<file path="src/rtl/mac_div.sv">
// mac_div -- sequential restoring divider, companion to the MAC.
// Divides a DW-bit accumulated sum by a VW-bit count/scale factor and
// produces quotient and remainder, one quotient bit per clock, MSB first.
//
// Ports:
//   clk          system clock, rising edge
//   reset        synchronous active-low reset (0 = reset)
//   start        request, sampled only when not busy (IDLE or DONE)
//   dividend     DW-bit unsigned dividend, captured on accepted start
//   divisor      VW-bit unsigned divisor, captured on accepted start
//   busy         high while a division is in progress
//   done         one-cycle pulse when results become valid
//   quotient     DW-bit quotient, held until the next result
//   remainder    VW-bit remainder, held until the next result
//   div_by_zero  set with done when the divisor was 0, held with the results
module mac_div #(
    parameter int unsigned DW = 36,
    parameter int unsigned VW = 16
) (
    input  logic          clk,
    input  logic          reset,
    input  logic          start,
    input  logic [DW-1:0] dividend,
    input  logic [VW-1:0] divisor,
    output logic          busy,
    output logic          done,
    output logic [DW-1:0] quotient,
    output logic [VW-1:0] remainder,
    output logic          div_by_zero
);

    localparam int unsigned CW = $clog2(DW);

    typedef enum logic [1:0] {
        IDLE,
        DIV,
        DONE
    } state_t;

    state_t         state_q;
    logic [DW-1:0]  work_q;      // dividend bits shift out the top, quotient bits shift in the bottom
    logic [DW-1:0]  work_d;
    logic [VW-1:0]  rem_q;       // partial remainder; always < divisor between steps
    logic [VW-1:0]  rem_d;
    logic [VW:0]    rem_shift;   // VW+1 bits so the compare never overflows
    logic [VW-1:0]  dvs_q;
    logic [CW-1:0]  cnt_q;
    logic           qbit;

    logic          busy_q;
    logic          done_q;
    logic [DW-1:0] quotient_q;
    logic [VW-1:0] remainder_q;
    logic          dbz_q;

    // One restoring step: shift in the next dividend bit, subtract if it fits.
    always_comb begin
        rem_shift = {rem_q, work_q[DW-1]};
        qbit      = (rem_shift >= {1'b0, dvs_q});
        rem_d     = qbit ? VW'(rem_shift - {1'b0, dvs_q}) : rem_shift[VW-1:0];
        work_d    = {work_q[DW-2:0], qbit};
    end

    always_ff @(posedge clk) begin
        if (!reset) begin
            state_q     <= IDLE;
            work_q      <= '0;
            rem_q       <= '0;
            dvs_q       <= '0;
            cnt_q       <= '0;
            busy_q      <= 1'b0;
            done_q      <= 1'b0;
            quotient_q  <= '0;
            remainder_q <= '0;
            dbz_q       <= 1'b0;
        end else begin
            done_q <= 1'b0;
            case (state_q)
                IDLE, DONE: begin
                    busy_q  <= 1'b0;
                    state_q <= IDLE;
                    if (start) begin
                        if (divisor == '0) begin
                            // Divide-by-zero short-circuits straight to DONE.
                            state_q     <= DONE;
                            done_q      <= 1'b1;
                            quotient_q  <= '1;
                            remainder_q <= '0;
                            dbz_q       <= 1'b1;
                        end else begin
                            state_q <= DIV;
                            work_q  <= dividend;
                            dvs_q   <= divisor;
                            rem_q   <= '0;
                            cnt_q   <= CW'(DW - 1);
                            busy_q  <= 1'b1;
                        end
                    end
                end
                DIV: begin
                    work_q <= work_d;
                    rem_q  <= rem_d;
                    cnt_q  <= cnt_q - 1'b1;
                    if (cnt_q == '0) begin
                        // Final step: publish results straight from the step logic.
                        state_q     <= DONE;
                        busy_q      <= 1'b0;
                        done_q      <= 1'b1;
                        quotient_q  <= work_d;
                        remainder_q <= rem_d;
                        dbz_q       <= 1'b0;
                    end
                end
                default: begin
                    state_q <= IDLE;
                    busy_q  <= 1'b0;
                end
            endcase
        end
    end

    assign busy        = busy_q;
    assign done        = done_q;
    assign quotient    = quotient_q;
    assign remainder   = remainder_q;
    assign div_by_zero = dbz_q;

endmodule

</file>
<file path="config.mk">
export PLATFORM = asap7
export DESIGN_NAME = mac_div
export DESIGN_NICKNAME = d
export VERILOG_FILES = /design/src/rtl/mac_div.sv
export SDC_FILE = /design/constraint.sdc
export NUM_CORES = 1
export LEC_CHECK = 0
export BUFFER_PORTS_ARGS = -buffer_cell BUFx2_ASAP7_75t_R
export CAP_MARGIN = 20
export CORE_MARGIN = 0.5
export CORE_UTILIZATION = 51
export CORNER = BC
export CTS_CLUSTER_DIAMETER = 8
export CTS_CLUSTER_SIZE = 30
export DETAILED_ROUTE_END_ITERATION = 8
export PLACE_DENSITY = 0.81
export SLEW_MARGIN = 20
export SYNTH_ARGS = -nofsm -noshare
export SYNTH_HDL_FRONTEND = slang
export SYNTH_SLANG_ARGS = --single-unit
</file>
<file path="constraint.sdc">
# times in ps, capacitances in fF
create_clock -name clk -period 290 [get_ports clk]
set_clock_uncertainty 20 [all_clocks]
set_input_delay 14.5 -clock clk [delete_from_list [all_inputs] [get_ports clk]]
set_output_delay 14.5 -clock clk [all_outputs]
set_load 5 [all_outputs]
</file>
==> results.json <==
{
  "avgViaCountPerCell": 6.95,
  "path_class": "register to register",
  "htreeDepth": 4,
  "tns_ps": 0,
  "synth_most_common_cell": "DFFHQNx1",
  "syn_nets": 769,
  "cpPeakStageDelay_ps": 45,
  "internal-power_mw": 1.81,
  "min_period_ps": 285,
  "critPathRequiredTime_ps": 324,
  "cts.clk_slew.worst_paths_ps": 13,
  "clockRootBuffer": "BUFx4",
  "grt_pass1_vias": 7211,
  "diodes": 0,
  "synth_warnings": 1,
  "status": "completed",
  "start_util": 0.520,
  "layout-drive-gt1-share": 0.545,
  "finalCritPeriodShare": 0.982,
  "core-area_sq_um": 184,
  "fillers": 790,
  "die_x_um": 14.7,
  "synthToLayoutAreaGrowth_pct": 34.5,
  "io_pins": 110,
  "ys.flop_type": "DFFHQNx1",
  "io_buffers": 109,
  "combPwrFrac": 0.319,
  "final_cell_count_no_fill": 1150,
  "critPathMaxFanout": 4,
  "clock_path_buffers": 2,
  "layout_setup_ws_ps": 5.15,
  "crit_chain": "AND2x2, FAx1, MAJx2, MAJx2, AO211x2, AO21x2, XOR2x2, AND3x1, AO21x1, OA211x2",
  "cp_data_arrival_time_ps": 318,
  "avgSynthCellArea_sq_um": 0.135,
  "worst_path_max_delay_cell": "DFFHQNx1",
  "p_switching_mw": 0.826,
  "clk_latency_ps": 62,
  "clkPwrFrac": 0.350,
  "synth_area_sq_um": 96.0,
  "die_h_um": 14.7,
  "ys_async_sr_fraction": 0,
  "power_mw": 2.63,
  "postPlaceCellArea_sq_um": 106,
  "layout.nets": 1093,
  "final_antenna_net_count": 0,
  "cts_buffers": 17,
  "switching_share": 0.314,
  "p_leak_nw": 79.4,
  "place_inst": 899,
  "cts.sinks": 130,
  "max-cap-violations": 0,
  "p_per_area_nw_per_um2": 20400,
  "finalSetupViolations": 0,
  "route.vias.total": 7995,
  "critPathTopFamily": "compound AO/OA/AOI/OAI gates",
  "path_buf_inv": 0,
  "wl_um": 2170,
  "synth_area_leaders": "DFFHQNx1 39%, OA211x2 9.8%, AOI211x1 6.6%",
  "cts_tree": "done",
  "max-slew-margin-rel": 0.684,
  "synth.distinct_cells": 39,
  "fp-row-count": 50,
  "grt_max_degree": 56,
  "wl_per_cell_um": 1.89,
  "firstDrtPassIters": 4,
  "worstMarginPinSlew_ps": 101,
  "grt_pass1_wl_um": 3390,
  "synth_top_area_share": 0.395,
  "grt_usage": 0.122,
  "finalHoldViolCount": 0,
  "holdWs_ps": 2.08,
  "post-route-cell-area_sq_um": 129,
  "grt_overflow": 0,
  "fmax_ghz": 3.51,
  "ys_seq_elements": 130,
  "die_area_sq_um": 217,
  "gp_congestion": 0.571,
  "critPathCaptureType": "register",
  "utilization": 0.700,
  "drv_slew": 0,
  "worstHoldPathType": "input pin to register",
  "drtIter0Drc": 210,
  "start_kind": "register",
  "synth_top_area_cell": "DFFHQNx1",
  "yosys-top-cells-count": "130 x DFFHQNx1, 109 x INVx1, 81 x OA211x2",
  "irDropWorstVdd_mv": 7.98,
  "synth_cells": 713,
  "power_frac_seq": 0.331,
  "crit_top_cell": "MAJx2",
  "dp_hpwl_um": 1280,
  "ys_seq_area_frac": 0.395,
  "drc": 0,
  "post-place-ws_ps": 0.605
}
kinds of logic (layout without fill, tap and decap cells):
family | count (synthesis) | after routing | share of synthesized area
compound gates | 238 | 238 | 0.316
xor+xnor | 28 | 28 | 0.0472
fa+ha+maj | 9 | 9 | 0.0132
buf+inv | 167 | 504 | 0.0948
flops | 130 | 130 | 0.395
simple gates | 141 | 141 | 0.134
worst paths after layout:
kind,to,cells after the start,startpoint,slack [ps]
worst min-delay path,dvs_q[14],6,divisor[14],2
worst max register to register,remainder[10],10,work_q[35],5
worst min register to register,work_q[29],1,work_q[28],19
worst max-delay path,remainder[10],10,work_q[35],5
metal layers:
layer	GRT usage	vias to the layer above	wire (um)
M3	0.259	534	1130
M5	0.0301	0	62
M6	0	0	0
M2	0.276	4236	792
M7	0	-	0
M1	-	3126	-
M4	0.0238	99	189
repair_timing:
| item | in CTS | in global routing |
|---|---|---|
| setup buffers | 0 | 1 |
| endpoints found under the setup margin | 0 | 5 |
| hold buffers | 189 | 29 |
| gates resized for setup | 0 | 1 |
| hold endpoints to repair | 69 | 20 |
placed cells by master, fill, tap and decap left out, types with 2 or more instances in the layout:
cell type  count
OR3x1          6
AND2x2        14
AO21x1        23
XNOR2x1        3
INVx8          5
AND2x4         2
OA21x2        30
BUFx3         22
NAND2x2        2
INVx6          2
OR2x2          8
AOI21x1       11
OA211x2       81
AO32x1         2
INVx1        108
AND3x1        26
OAI22x1        6
NAND2x1       68
OAI21x1        4
BUFx24         4
AO21x2         2
MAJx2          7
XOR2x2         6
BUFx6f         9
NOR2x1         6
BUFx10        16
DFFHQNx1     130
INVx2          6
OR4x1          5
AO221x1       37
BUFx2        327
AOI211x1      36
XNOR2x2       19
AO22x1         3
final cells by class:
class / count / area, sq um / share of cell area
timing repair buffer: 358 / 27.1 / 0.210
multi-input combinational: 416 / 49.0 / 0.380
clock buffer: 22 / 5.35 / 0.0415
sequential: 130 / 37.9 / 0.294
inverter: 114 / 5.07 / 0.0393
clock inverter: 10 / 1.74 / 0.0134
tap: 100 / 2.92 / 0.0226
sequential cells by signal, summed over array words and instances (netlist names):
signal	flops
quotient	36
work_q	36
dvs_q	16
rem_q	16
remainder	16
cnt_q	6
state_q	2
div_by_zero	1
done	1
power groups by stage:
stage	Sequential [mW]	Combinational, mW	Clock (mW)
floorplan	0.880	0.628	0
global placement	0.888	0.729	0
detailed placement	0.888	0.732	0
CTS	0.869	0.818	0.922
global route	0.875	0.868	0.944
finish	0.871	0.840	0.921
worst reg2reg max path, delay by kind of cell (launching register included):
family	cells	stage delay (ps)
compound gates	4	80
xor+xnor	1	25
fa+ha+maj	3	68
flops	1	45
simple gates	2	39
Note: power is estimated with default switching activity, not from simulation.
